**src/rtl/sap1_pkg.sv**
```systemverilog
// SAP-1 shared definitions: control-word bit positions, FSM state type, default widths.
package sap1_pkg;

  localparam int SAP1_DATA_W = 8;
  localparam int SAP1_ADDR_W = 4;
  localparam int CTRL_W      = 12;

  // Control-word bit indices, all active-high.
  localparam int CP = 11;
  localparam int EP = 10;
  localparam int LM = 9;
  localparam int CE = 8;
  localparam int LI = 7;
  localparam int EI = 6;
  localparam int LA = 5;
  localparam int EA = 4;
  localparam int SU = 3;
  localparam int EU = 2;
  localparam int LB = 1;
  localparam int LO = 0;

  typedef enum logic {
    PROG = 1'b0,
    RUN  = 1'b1
  } state_e;

endpackage

```
**src/rtl/sap1_ram16x8.sv**
```systemverilog
// 2**ADDR_W x DATA_W RAM: write lands at the clock edge, read is combinational (zero latency); never stalls.
// With SAP1_MEM_PARITY_EN each word carries an even-parity bit and par_err_o flags a mismatch on the read port.
module sap1_ram16x8 #(
  parameter int DATA_W = 8,
  parameter int ADDR_W = 4
) (
  input  logic              clk_i,
  input  logic              we_i,
  input  logic [ADDR_W-1:0] waddr_i,
  input  logic [DATA_W-1:0] wdata_i,
  input  logic [ADDR_W-1:0] raddr_i,
`ifdef SAP1_MEM_PARITY_EN
  output logic              par_err_o,
`endif
  output logic [DATA_W-1:0] rdata_o
);

  localparam int DEPTH = 2 ** ADDR_W;

  // Contents are deliberately not reset so a loaded program survives rstn_i.
  logic [DATA_W-1:0] mem [DEPTH];

  always_ff @(posedge clk_i) begin
    if (we_i) mem[waddr_i] <= wdata_i;
  end

  assign rdata_o = mem[raddr_i];

`ifdef SAP1_MEM_PARITY_EN
  logic par_mem [DEPTH];

  always_ff @(posedge clk_i) begin
    if (we_i) par_mem[waddr_i] <= ^wdata_i;
  end

  // Stored bit makes data+parity even; any odd total is an error.
  assign par_err_o = par_mem[raddr_i] ^ (^mem[raddr_i]);
`endif

endmodule

```
**src/rtl/sap1_mem_unit.sv**
```systemverilog
// SAP-1 fetch/memory stage (PC, MAR, RAM, PROG/RUN FSM); bus_o is combinational, all else registered; program port never back-pressures in PROG.
// Optional per-word parity with sticky parity_err_o when SAP1_MEM_PARITY_EN is defined.
module sap1_mem_unit
  import sap1_pkg::*;
#(
  parameter int DATA_W = SAP1_DATA_W,
  parameter int ADDR_W = SAP1_ADDR_W
) (
  input  logic              clk_i,
  input  logic              rstn_i,
  input  logic [CTRL_W-1:0] ctrl_word_i,
  input  logic [DATA_W-1:0] bus_i,
  output logic [DATA_W-1:0] bus_o,
  output logic              bus_oe_o,
  input  logic              prog_mode_i,
  input  logic              prog_valid_i,
  output logic              prog_ready_o,
  input  logic [ADDR_W-1:0] prog_addr_i,
  input  logic [DATA_W-1:0] prog_data_i,
  output logic [ADDR_W-1:0] pc_o,
  output logic [ADDR_W-1:0] mar_o,
  output logic              run_o,
`ifdef SAP1_MEM_PARITY_EN
  output logic              parity_err_o,
`endif
  output logic              bus_conflict_o
);

  state_e            state_q;
  logic [ADDR_W-1:0] pc_q;
  logic [ADDR_W-1:0] mar_q;
  logic [DATA_W-1:0] ram_rdata;
  logic              run_st;
  logic              cp_en, ep_en, lm_en, ce_en;
  logic              ram_we;

  assign run_st = (state_q == RUN);

  // Control bits only count in RUN; in PROG the controller word is ignored.
  assign cp_en = run_st & ctrl_word_i[CP];
  assign ep_en = run_st & ctrl_word_i[EP];
  assign lm_en = run_st & ctrl_word_i[LM];
  assign ce_en = run_st & ctrl_word_i[CE];

  assign ram_we = ~run_st & prog_valid_i;

  logic unused_bits;
  assign unused_bits = ^{ctrl_word_i[LI:LO], bus_i[DATA_W-1:ADDR_W]};

  always_ff @(posedge clk_i or negedge rstn_i) begin
    if (!rstn_i) begin
      state_q        <= PROG;
      pc_q           <= '0;
      mar_q          <= '0;
      run_o          <= 1'b0;
      prog_ready_o   <= 1'b1;
      bus_conflict_o <= 1'b0;
    end else if (!run_st) begin
      if (!prog_mode_i) begin
        state_q      <= RUN;
        pc_q         <= '0;
        mar_q        <= '0;
        run_o        <= 1'b1;
        prog_ready_o <= 1'b0;
      end
    end else begin
      // Control bits still take effect on the edge that returns to PROG.
      if (cp_en)          pc_q           <= pc_q + 1'b1;
      if (lm_en)          mar_q          <= bus_i[ADDR_W-1:0];
      if (ep_en && ce_en) bus_conflict_o <= 1'b1;
      if (prog_mode_i) begin
        state_q      <= PROG;
        run_o        <= 1'b0;
        prog_ready_o <= 1'b1;
      end
    end
  end

  assign pc_o  = pc_q;
  assign mar_o = mar_q;

  // Ep wins over CE when both drive the bus.
  always_comb begin
    bus_o    = '0;
    bus_oe_o = 1'b0;
    if (ep_en) begin
      bus_o    = DATA_W'(pc_q);
      bus_oe_o = 1'b1;
    end else if (ce_en) begin
      bus_o    = ram_rdata;
      bus_oe_o = 1'b1;
    end
  end

`ifdef SAP1_MEM_PARITY_EN
  logic ram_par_err;

  always_ff @(posedge clk_i or negedge rstn_i) begin
    if (!rstn_i)                  parity_err_o <= 1'b0;
    else if (ce_en && ram_par_err) parity_err_o <= 1'b1;
  end
`endif

  sap1_ram16x8 #(
    .DATA_W (DATA_W),
    .ADDR_W (ADDR_W)
  ) u_ram (
    .clk_i     (clk_i),
    .we_i      (ram_we),
    .waddr_i   (prog_addr_i),
    .wdata_i   (prog_data_i),
    .raddr_i   (mar_q),
`ifdef SAP1_MEM_PARITY_EN
    .par_err_o (ram_par_err),
`endif
    .rdata_o   (ram_rdata)
  );

endmodule

```
**config.mk**
```make
export PLATFORM = ihp-sg13g2
export DESIGN_NAME = sap1_mem_unit
export DESIGN_NICKNAME = d
export VERILOG_FILES = /design/src/rtl/sap1_pkg.sv /design/src/rtl/sap1_ram16x8.sv /design/src/rtl/sap1_mem_unit.sv
export SDC_FILE = /design/constraint.sdc
export NUM_CORES = 1
export LEC_CHECK = 0
export BUFFER_PORTS_ARGS = -buffer_cell sg13g2_buf_2
export CAP_MARGIN = 20
export CORE_MARGIN = 25
export CORE_UTILIZATION = 55
export DETAILED_ROUTE_END_ITERATION = 12
export PLACE_DENSITY_LB_ADDON = 0.05
export REMOVE_ABC_BUFFERS = 1
export SLEW_MARGIN = 15
export SYNTH_ARGS = -nofsm -noshare
export SYNTH_HDL_FRONTEND = slang
export SYNTH_SLANG_ARGS = --single-unit
```
**constraint.sdc**
```tcl
create_clock -name clk_i -period 1.2 [get_ports clk_i]
set_input_delay 0.18 -clock clk_i [delete_from_list [all_inputs] [get_ports clk_i]]
set_output_delay 0.18 -clock clk_i [all_outputs]
set_load 0.01 [all_outputs]
```
==> results.sh, run 1 <==
export IMPL_drt_iter0_markers=242
export IMPL_finalInstanceArea_um2=15500
export IMPL_hold_end="u_ram.mem[0][6]"
export IMPL_cts_tree="built"
export IMPL_synth_cell_types=30
export IMPL_min_delay_path_class="primary input to register"
export IMPL_pre_cts_ws_ns=-0.0180
export IMPL_nets=751
export IMPL_drv_fanout=1
export IMPL_taps=0
export IMPL_p_comb_share_pct=9.9
export IMPL_numCtsBuffers=49
export IMPL_finalHoldViolCount=0
export IMPL_antenna_cells=0
export IMPL_drt_first_pass_iters=4
export IMPL_period_needed_ns=1.53
export IMPL_clk_pin_slew_ns=0.02
export IMPL_nFillCells=856
export IMPL_crit_fanout=8
export IMPL_fin_util_pct=73.1
export IMPL_yosys_warnings=1
export IMPL_cp_slowest_cell="dfrbpq_2"
export IMPL_finalCritPeriodShare_pct=128
export IMPL_violations="max-fanout violations, negative setup slack"
export IMPL_postSynthAreaPerCell_um2=25.8
export IMPL_core_area_um2=21200
export IMPL_initial_utilization_pct=57.1
export IMPL_cts_max_level=5
export IMPL_syn2layout_area_growth_pct=28.1
export IMPL_worstSkewPairLatency_ns=0.37
export IMPL_rows=38
export IMPL_switching_share_pct=16.9
export IMPL_p_sw_uw=2520
export IMPL_regToRegStartpoint="run_st"
export IMPL_cp_arrival_ns=1.35
export IMPL_syn_inst=470
export IMPL_hold_depth=2
export IMPL_ys_ff_latch=140
export IMPL_cp_num_cells=8
export IMPL_max_clock_path_buffers=3
export IMPL_outcome="finished with violations"
export IMPL_route_detailed_drc=0
export IMPL_io_buffers=43
export IMPL_end_kind="output pin"
export IMPL_skew_ns=0.00755
export IMPL_ys_flop_type="dfrbpq_1"
export IMPL_p_int_uw=12400
export IMPL_grt_first_pass_wirelength_um=32500
export IMPL_crit_chain="buf_8 > buf_16 > buf_8 > mux4_1 > mux2_1 > a22oi_1 > o21ai_1 > buf_2"
export IMPL_drive_above_1_share_pct=20.1
export IMPL_rrSetupSlack_ns=0.10
export IMPL_seqPwrFrac_pct=52.0
export IMPL_max_freq_mhz=652
export IMPL_synth_top_area_cell="dfrbpq_1"
export IMPL_track_usage_pct=7.37
export IMPL_post_drt_wl_per_cell_um=28.7
export IMPL_crit_family="buffers and inverters"
export IMPL_grt_max_degree=17
export IMPL_p_clk_share_pct=38.0
export IMPL_worst_path_buf_inv=4
export IMPL_synth_cell_area_um2=12100
export IMPL_vdd_drop_max_v=0.00885
export IMPL_cts_sinks=140
export IMPL_dp_hpwl_um=15100
export IMPL_boundaryPins=56
export IMPL_path_class="register to output pin"
export IMPL_synth_area_leaders="dfrbpq_1, mux2_1, mux4_1"
export IMPL_clockRootBuffer="buf_8"
export IMPL_vias_per_cell=5.64
export IMPL_pwr_density_cell_nw_per_um2=959
export IMPL_fin_ws_ns=-0.334
export IMPL_seq_area_frac_synth_pct=56.6
export IMPL_routed_wirelength_um=20800
export IMPL_antenna_found_initial=0
export IMPL_cp_common_cell="buf_8"
export IMPL_overflow=0
export IMPL_setup_violations_final=8
export IMPL_die_area_um2=39400
export IMPL_die_x_um=198
export IMPL_max_slew_worst_pin_slew_ns=0.203
export IMPL_first_global_vias=4543
export IMPL_gp_congestion=0.517
export IMPL_crit_required_ns=1.02
export IMPL_cap_viol_max_count=0
export IMPL_r2r_cells=6
export IMPL_slew_headroom_pct=91.9
export IMPL_synth_common_cells="dfrbpq_1, mux2_1, mux4_1"
export IMPL_slew_viol_final=0
export IMPL_hp_start="prog_data_i[6]"
export IMPL_grt_setup_unrepaired="yes"
export IMPL_synth_top_area_share_pct=56.6
export IMPL_die_height_um=198
export IMPL_cp_slowest_stage_delay_ns=0.19
export IMPL_antenna_left=0
export IMPL_placed_area_um2=13800
export IMPL_num_vias=4087
export IMPL_total_leakage_power_uw=0.490
export IMPL_worst_setup_path_start_kind="register"
export IMPL_reg2reg_to="u_ram.mem[2][2]"
[layout make-up]
class	instances	area, um2	share of cell area, %
sequential	140	6870	44.2
multi-input combinational	274	4710	30.3
clock buffer	49	1500	9.68
timing repair buffer	118	1440	9.27
tie	128	929	5.98
clock inverter	12	65.3	0.421
inverter	4	21.8	0.140
[logic make-up after synthesis]
group | count (synthesis) | share of synthesized area [%]
buf+inv | 55 | 4.68
compound gates | 32 | 2.48
mux | 172 | 31.0
flops | 140 | 56.6
simple gates | 66 | 4.73
other cells | 1 | 0.0599
xor+xnor | 4 | 0.479
[worst register-to-register path: stages (launching register included)]
cell	delay (ns)
dfrbpq_2	0.23
nor2b_2	0.10
nand3b_1	0.13
buf_4	0.11
nand2b_1	0.11
buf_1	0.15
mux2_1	0.15
[stage by stage]
step                hold WS, ns  total power, uW  instances   TNS, ns
floorplan                 0.248             8740        546    -13.75
detailed placement        0.283             9230        657   -0.0673
global route            0.00173            15400        725     -3.31
CTS                      0.0120            14900        725     -2.90
finish                   0.0239            14900        725     -2.58
global placement          0.273             9170        657  -0.00540
[state kept, by name, summed over array words and instances, names as in the netlist]
| register | count |
|---|---|
| run_st | 1 |
| run_o | 1 |
| u_ram.mem | 128 |
| bus_conflict_o | 1 |
| prog_ready_o | 1 |
| mar_o | 4 |
| pc_o | 4 |
[timing repair]
action	in CTS	in global routing
endpoints found under the setup margin	19	54
hold buffers	2	0
endpoints found under the hold margin	3	0
gates cloned	0	0
setup buffers	5	0
pin swaps	8	3
resized for setup	5	10
[power by group through the flow]
stage / clock network (uW) / registers (uW) / logic [uW]
after global placement: 0 / 7770 / 1400
after detailed placement: 0 / 7800 / 1430
after floorplan: 0 / 7750 / 988
after CTS: 5710 / 7760 / 1470
final: 5670 / 7750 / 1480
after global routing: 5960 / 7830 / 1600
[per-layer routing]
| layer | GRT usage (%) | share of wire (%) | wire length (um) |
|---|---|---|---|
| Metal2 | 18.5 | 55 | 11400 |
| Metal3 | 11.7 | 44 | 9140 |
| Metal4 | 0.0113 | 1.2 | 255 |
| Metal5 | 0 | 0 | 0 |
[worst max path at each step]
stage / from / end
floorplan: mar_o[2] / bus_o[3]
global placement: mar_o[2] / bus_o[5]
detailed placement: prog_valid_i / u_ram.mem[6][3]
CTS: mar_o[2] / bus_o[7]
global route: mar_o[2] / bus_o[1]
finish: mar_o[2] / bus_o[3]
[cell usage in the layout (no fill, tap or decap)]
| cell | count |
|---|---|
| nand4_1 | 1 |
| nor2b_2 | 2 |
| xnor2_1 | 3 |
| and2_1 | 3 |
| mux2_2 | 1 |
| and3_1 | 1 |
| tiehi | 128 |
| o21ai_1 | 18 |
| nand3_1 | 3 |
| dfrbpq_1 | 136 |
| inv_1 | 16 |
| buf_16 | 19 |
| a22oi_1 | 4 |
| nor4_2 | 1 |
| nand2b_1 | 4 |
| xor2_1 | 1 |
| nand2_1 | 24 |
| mux4_1 | 32 |
| a21oi_2 | 1 |
| nand2_2 | 2 |
| dlygate4sd3_1 | 2 |
| nor3_1 | 3 |
| a21o_1 | 1 |
| dfrbpq_2 | 4 |
| nor2_1 | 9 |
| nand3b_1 | 1 |
| nor4_1 | 1 |
| a21oi_1 | 8 |
| nor2b_1 | 10 |
| mux2_1 | 139 |
| buf_1 | 31 |
| buf_2 | 58 |
| nor3_2 | 1 |
| buf_8 | 52 |
| buf_4 | 5 |
Note: power is estimated with default switching activity, not from simulation.
==> inputs of run 2 (changes only) <==
- ABC_AREA: unset -> 1
==> results.sh, run 2 <==
export IMPL_outcome="finished with violations"
export IMPL_violations="max-fanout violations, negative setup slack"
export IMPL_cp_slowest_cell="dfrbpq_2"
export IMPL_slew_headroom_pct=89.1
export IMPL_post_drt_wl_per_cell_um=23.3
export IMPL_cp_common_cell="nand3_1"
export IMPL_period_needed_ns=1.62
export IMPL_nets=1167
export IMPL_end_kind="output pin"
export IMPL_setup_violations_final=8
export IMPL_max_freq_mhz=618
export IMPL_cp_arrival_ns=1.44
export IMPL_numCtsBuffers=49
export IMPL_pre_cts_ws_ns=-0.0885
export IMPL_synth_cell_types=23
export IMPL_die_height_um=203
export IMPL_drt_iter0_markers=391
export IMPL_r2r_cells=8
export IMPL_synth_top_area_share_pct=53.3
export IMPL_routed_wirelength_um=26500
export IMPL_hp_start="prog_data_i[0]"
export IMPL_crit_required_ns=1.02
export IMPL_crit_chain="buf_8 > buf_16 > buf_1 > nand2b_1 > nand3_1 > nand3_1 > nand3_1 > a21oi_2 > buf_2"
export IMPL_vias_per_cell=5.55
export IMPL_finalHoldViolCount=0
export IMPL_antenna_cells=0
export IMPL_cts_sinks=140
export IMPL_antenna_left=0
export IMPL_regMostFlops="u_ram.mem"
export IMPL_power_uw=15200
export IMPL_finalCritPeriodShare_pct=135
export IMPL_num_vias=6333
export IMPL_dp_hpwl_um=19900
export IMPL_vdd_drop_max_v=0.0311
export IMPL_antenna_found_initial=0
export IMPL_syn_inst=838
export IMPL_synth_cell_area_um2=12900
export IMPL_postSynthAreaPerCell_um2=15.4
export IMPL_hold_end="u_ram.mem[3][0]"
export IMPL_die_area_um2=41200
export IMPL_path_class="register to output pin"
export IMPL_finalInstanceArea_um2=16900
export IMPL_cts_max_level=5
export IMPL_rows=40
export IMPL_clk_pin_slew_ns=0.02
export IMPL_min_delay_path_class="primary input to register"
export IMPL_grt_setup_unrepaired="yes"
export IMPL_grt_first_pass_wirelength_um=42100
export IMPL_drv_fanout=1
export IMPL_multi_input_area_um2=4970
export IMPL_first_global_vias=6398
export IMPL_taps=0
export IMPL_seq_area_frac_synth_pct=53.3
export IMPL_io_buffers=43
export IMPL_fin_ws_ns=-0.417
export IMPL_max_slew_worst_pin_slew_ns=0.274
export IMPL_nFillCells=1064
export IMPL_whs_ns=0.0308
export IMPL_mostFrequentLayoutCell="nand2_1"
export IMPL_total_leakage_power_uw=0.508
export IMPL_syn2layout_area_growth_pct=31.1
export IMPL_overflow=0
export IMPL_initial_utilization_pct=55.9
export IMPL_die_x_um=203
export IMPL_yosys_warnings=1
export IMPL_rrSetupSlack_ns=0.09
export IMPL_hold_depth=3
export IMPL_cp_slowest_stage_delay_ns=0.22
export IMPL_crit_fanout=8
export IMPL_track_usage_pct=8.73
export IMPL_regToRegStartpoint="run_st"
export IMPL_cts_tree="built"
export IMPL_drive_above_1_share_pct=18.4
export IMPL_synth_most_common_cell="nand2_1"
export IMPL_final_cell_mix="nand2_1, o21ai_1, dfrbpq_1, tiehi, inv_1"
export IMPL_route_detailed_drc=0
export IMPL_reg2reg_to="u_ram.mem[1][6]"
export IMPL_regArea_um2=6860
export IMPL_boundaryPins=56
export IMPL_ys_ff_latch=140
export IMPL_max_clock_path_buffers=3
export IMPL_slew_viol_final=0
export IMPL_synth_top_area_cell="dfrbpq_1"
export IMPL_drt_first_pass_iters=5
export IMPL_largest_reg_flops=128
export IMPL_cap_viol_max_count=0
export IMPL_core_area_um2=23000
export IMPL_grt_max_degree=17
export IMPL_ys_flop_type="dfrbpq_1"
export IMPL_synth_common_cells="nand2_1, o21ai_1, dfrbpq_1"
export IMPL_worstSkewPairLatency_ns=0.37
export IMPL_pwr_density_cell_nw_per_um2=901
export IMPL_placed_area_um2=14700
export IMPL_skew_ns=0.00377
export IMPL_gp_congestion=0.469
export IMPL_clockRootBuffer="buf_8"
export IMPL_synth_area_leaders="dfrbpq_1, nand2_1, o21ai_1"
export IMPL_worst_setup_path_start_kind="register"
[run 2: cell types whose count changed after synthesis, sizes merged, moves of 10 or more]
cell,before,now
mux4,32,0
mux2,140,0
o21ai,18,144
nor2,9,19
inv,4,72
a21oi,9,31
nand3,3,77
nand2b,4,63
nand2,26,216
[run 2: worst max-delay path by stage]
| stage | from | end | slack (ns) |
|---|---|---|---|
| after CTS | mar_o[2] | bus_o[1] | -0.39 |
| final | mar_o[2] | bus_o[4] | -0.42 |
| after global placement | mar_o[0] | bus_o[7] | -0.07 |
| after detailed placement | mar_o[0] | bus_o[7] | -0.09 |
| after floorplan | mar_o[2] | bus_o[6] | -0.85 |
| after global routing | mar_o[2] | bus_o[4] | -0.49 |
[run 2: final cells by class]
| class | instances | share of cell area (%) |
|---|---|---|
| flip-flops and latches | 140 | 40.7 |
| multi-input cells | 571 | 29.4 |
| repair buffers | 169 | 12.6 |
| clock buffers | 49 | 8.91 |
| tie cells | 128 | 5.50 |
| inverters | 72 | 2.50 |
| clock inverters | 12 | 0.387 |
[run 2: cell families after synthesis]
| family | after synthesis | synth area share, % |
|---|---|---|
| buf+inv | 126 | 8.53 |
| simple gates | 392 | 25.4 |
| flops | 140 | 53.3 |
| compound gates | 179 | 12.7 |
| other cells | 1 | 0.0564 |
[run 2: what timing repair did]
action,in CTS,in global routing
cloned,0,0
hold endpoints to repair,12,0
pin swaps,20,19
gates resized for setup,40,12
hold buffers,8,0
setup buffers,2,4
setup endpoints to repair,9,30
[run 2: routing by layer]
layer	wire (um)	share of wire, %	up-vias	track usage (%)
Metal1	-	-	3297	-
Metal4	895	3.4	2	0
Metal3	11000	42	153	13.3
Metal5	4	0.015	-	0
Metal2	14600	55	2881	22.6
[run 2: critical path: cells and delay by family (launching register included)]
kind	cells	cell delay [ns]
simple gates	4	0.40
buf+inv	4	0.35
flops	1	0.22
compound gates	1	0.11
[run 2: where the power goes]
part	internal (uW)	switching, uW	total, uW
sequential	7400	303	7710
combinational	872	947	1820
clock	3980	1700	5680
[run 2: per-stage QoR]
| stage | util [%] | std cells | TNS (ns) |
|---|---|---|---|
| 6_report | 73.4 | 1141 | -2.89 |
| 4_1_cts | 72.8 | 1137 | -3.03 |
| 5_1_grt | 73.4 | 1141 | -3.74 |
| 3_3_place_gp | 64.0 | 1066 | -0.339 |
| 2_1_floorplan | - | 911 | -7.17 |
| 3_5_place_dp | 64.0 | 1066 | -0.432 |
==> inputs of run 3 (changes only) <==
- clock period: 1.2 -> 1.95 ns (I/O delays scaled with it)
==> results.sh, run 3 (synthesis gave the netlist of run 2 again) <==
export IMPL_vdd_drop_max_v=0.0253
export IMPL_first_global_vias=6202
export IMPL_cts_tree="built"
export IMPL_clockRootBuffer="buf_8"
export IMPL_cts_sinks=140
export IMPL_path_class="register to output pin"
export IMPL_max_freq_mhz=542
export IMPL_grt_first_pass_wirelength_um=39900
export IMPL_numCtsBuffers=49
export IMPL_finalCritPeriodShare_pct=94.6
export IMPL_seqPwrFrac_pct=51.7
export IMPL_initial_utilization_pct=55.9
export IMPL_p_sw_uw=1760
export IMPL_boundaryPins=56
export IMPL_track_usage_pct=8.27
export IMPL_setup_violations_final=0
export IMPL_crit_chain="buf_2 > buf_1 > nor2_1 > nor2b_1 > nand2_1 > nand3_1 > nand2_1 > nand2_1 > nand3_1 > nand2_1 > buf_2"
export IMPL_mostFrequentLayoutCell="nand2_1"
export IMPL_nets=1129
export IMPL_fin_util_pct=68.6
export IMPL_post_drt_wl_per_cell_um=23.0
export IMPL_pre_cts_ws_ns=0.281
export IMPL_finalNonFillerCells=1103
export IMPL_cp_slowest_cell="dfrbpq_2"
export IMPL_worstSkewPairLatency_ns=0.37
export IMPL_max_slew_worst_pin_slew_ns=0.338
export IMPL_clk_pin_slew_ns=0.02
export IMPL_outcome="finished with violations"
export IMPL_power_uw=9170
export IMPL_die_height_um=203
export IMPL_dp_hpwl_um=19600
export IMPL_worst_setup_path_start_kind="register"
export IMPL_crit_family="simple AND/OR/NAND/NOR gates"
export IMPL_antenna_cells=0
export IMPL_violations="max-fanout violations"
export IMPL_cp_slowest_stage_delay_ns=0.25
export IMPL_min_delay_path_class="primary input to register"
export IMPL_fin_ws_ns=0.105
export IMPL_cp_common_cell="nand2_1"
export IMPL_largest_reg_flops=128
export IMPL_num_vias=6156
export IMPL_max_clock_path_buffers=3
export IMPL_end_kind="output pin"
export IMPL_dpl_cell_count=1042
export IMPL_finalHoldViolCount=0
export IMPL_taps=0
export IMPL_cap_viol_max_count=0
export IMPL_antenna_found_initial=0
export IMPL_route_detailed_drc=0
export IMPL_drv_fanout=1
export IMPL_vias_per_cell=5.58
export IMPL_grt_max_degree=17
export IMPL_regMostFlops="u_ram.mem"
export IMPL_p_clk_share_pct=38.0
export IMPL_p_int_uw=7410
export IMPL_die_area_um2=41200
export IMPL_final_cell_mix="nand2_1, o21ai_1, dfrbpq_1, tiehi, inv_1"
export IMPL_crit_required_ns=1.66
export IMPL_rows=40
export IMPL_overflow=0
export IMPL_syn2layout_area_growth_pct=22.7
export IMPL_worst_path_buf_inv=3
export IMPL_die_x_um=203
export IMPL_slew_headroom_pct=86.5
export IMPL_placed_area_um2=14100
export IMPL_drt_iter0_markers=317
export IMPL_routed_wirelength_um=25400
export IMPL_total_leakage_power_uw=0.558
export IMPL_period_needed_ns=1.84
export IMPL_gp_congestion=0.476
export IMPL_finalInstanceArea_um2=15800
export IMPL_rrSetupSlack_ns=0.58
export IMPL_antenna_left=0
export IMPL_core_area_um2=23000
export IMPL_cp_arrival_ns=1.55
export IMPL_drt_first_pass_iters=4
export IMPL_p_comb_share_pct=10.4
export IMPL_pwr_density_cell_nw_per_um2=581
export IMPL_switching_share_pct=19.2
export IMPL_cts_hold_buffers=0
export IMPL_cts_max_level=5
export IMPL_io_buffers=43
export IMPL_drive_above_1_share_pct=13.1
export IMPL_crit_fanout=8
export IMPL_slew_viol_final=0
export IMPL_skew_ns=0.00329
-- run 3: area by class of cell --
cell class | count | area (um2)
Clock inverter | 12 | 65.3
Timing Repair Buffer | 131 | 1090
Inverter | 72 | 414
Clock buffer | 49 | 1500
Fill cell | 1095 | 7220
Tie cell | 128 | 929
Sequential cell | 140 | 6860
Multi-Input combinational cell | 571 | 4920
-- run 3: stage by stage --
step	hold WS (ns)	TNS (ns)
after floorplan	0.266	-1.57
after global placement	0.275	0
after detailed placement	0.278	0
after CTS	0.0378	0
after global routing	0.0408	-0.00116
final	0.0625	0
-- run 3: worst paths after layout --
check	start	to	cells past startpoint
worst max-delay path	mar_o[2]	bus_o[2]	11
worst min-delay path	prog_mode_i	run_st	2
worst max register to register	run_st	u_ram.mem[8][6]	7
worst min register to register	bus_conflict_o	bus_conflict_o	1
max in group asynchronous	rstn_i	run_o	2
min in group asynchronous	rstn_i	bus_conflict_o	1
-- run 3: power by group through the flow --
stage | sequential (uW) | combinational (uW) | clock [uW]
global placement | 4750 | 893 | 0
global route | 4770 | 1070 | 3640
finish | 4740 | 950 | 3480
detailed placement | 4760 | 921 | 0
CTS | 4740 | 930 | 3500
floorplan | 4730 | 618 | 0
-- run 3: repair_timing --
item	4_1_cts	5_1_grt
resized for setup	6	18
endpoints found under the hold margin	0	0
setup buffers	0	0
setup endpoints to repair	8	8
cloned	0	0
-- run 3: layer usage --
layer,routed length [um],vias up,global-route usage (%)
Metal1,-,3214,-
Metal2,13800,2810,20.7
Metal3,11000,130,13.2
Metal4,627,2,0
Metal5,7,-,0
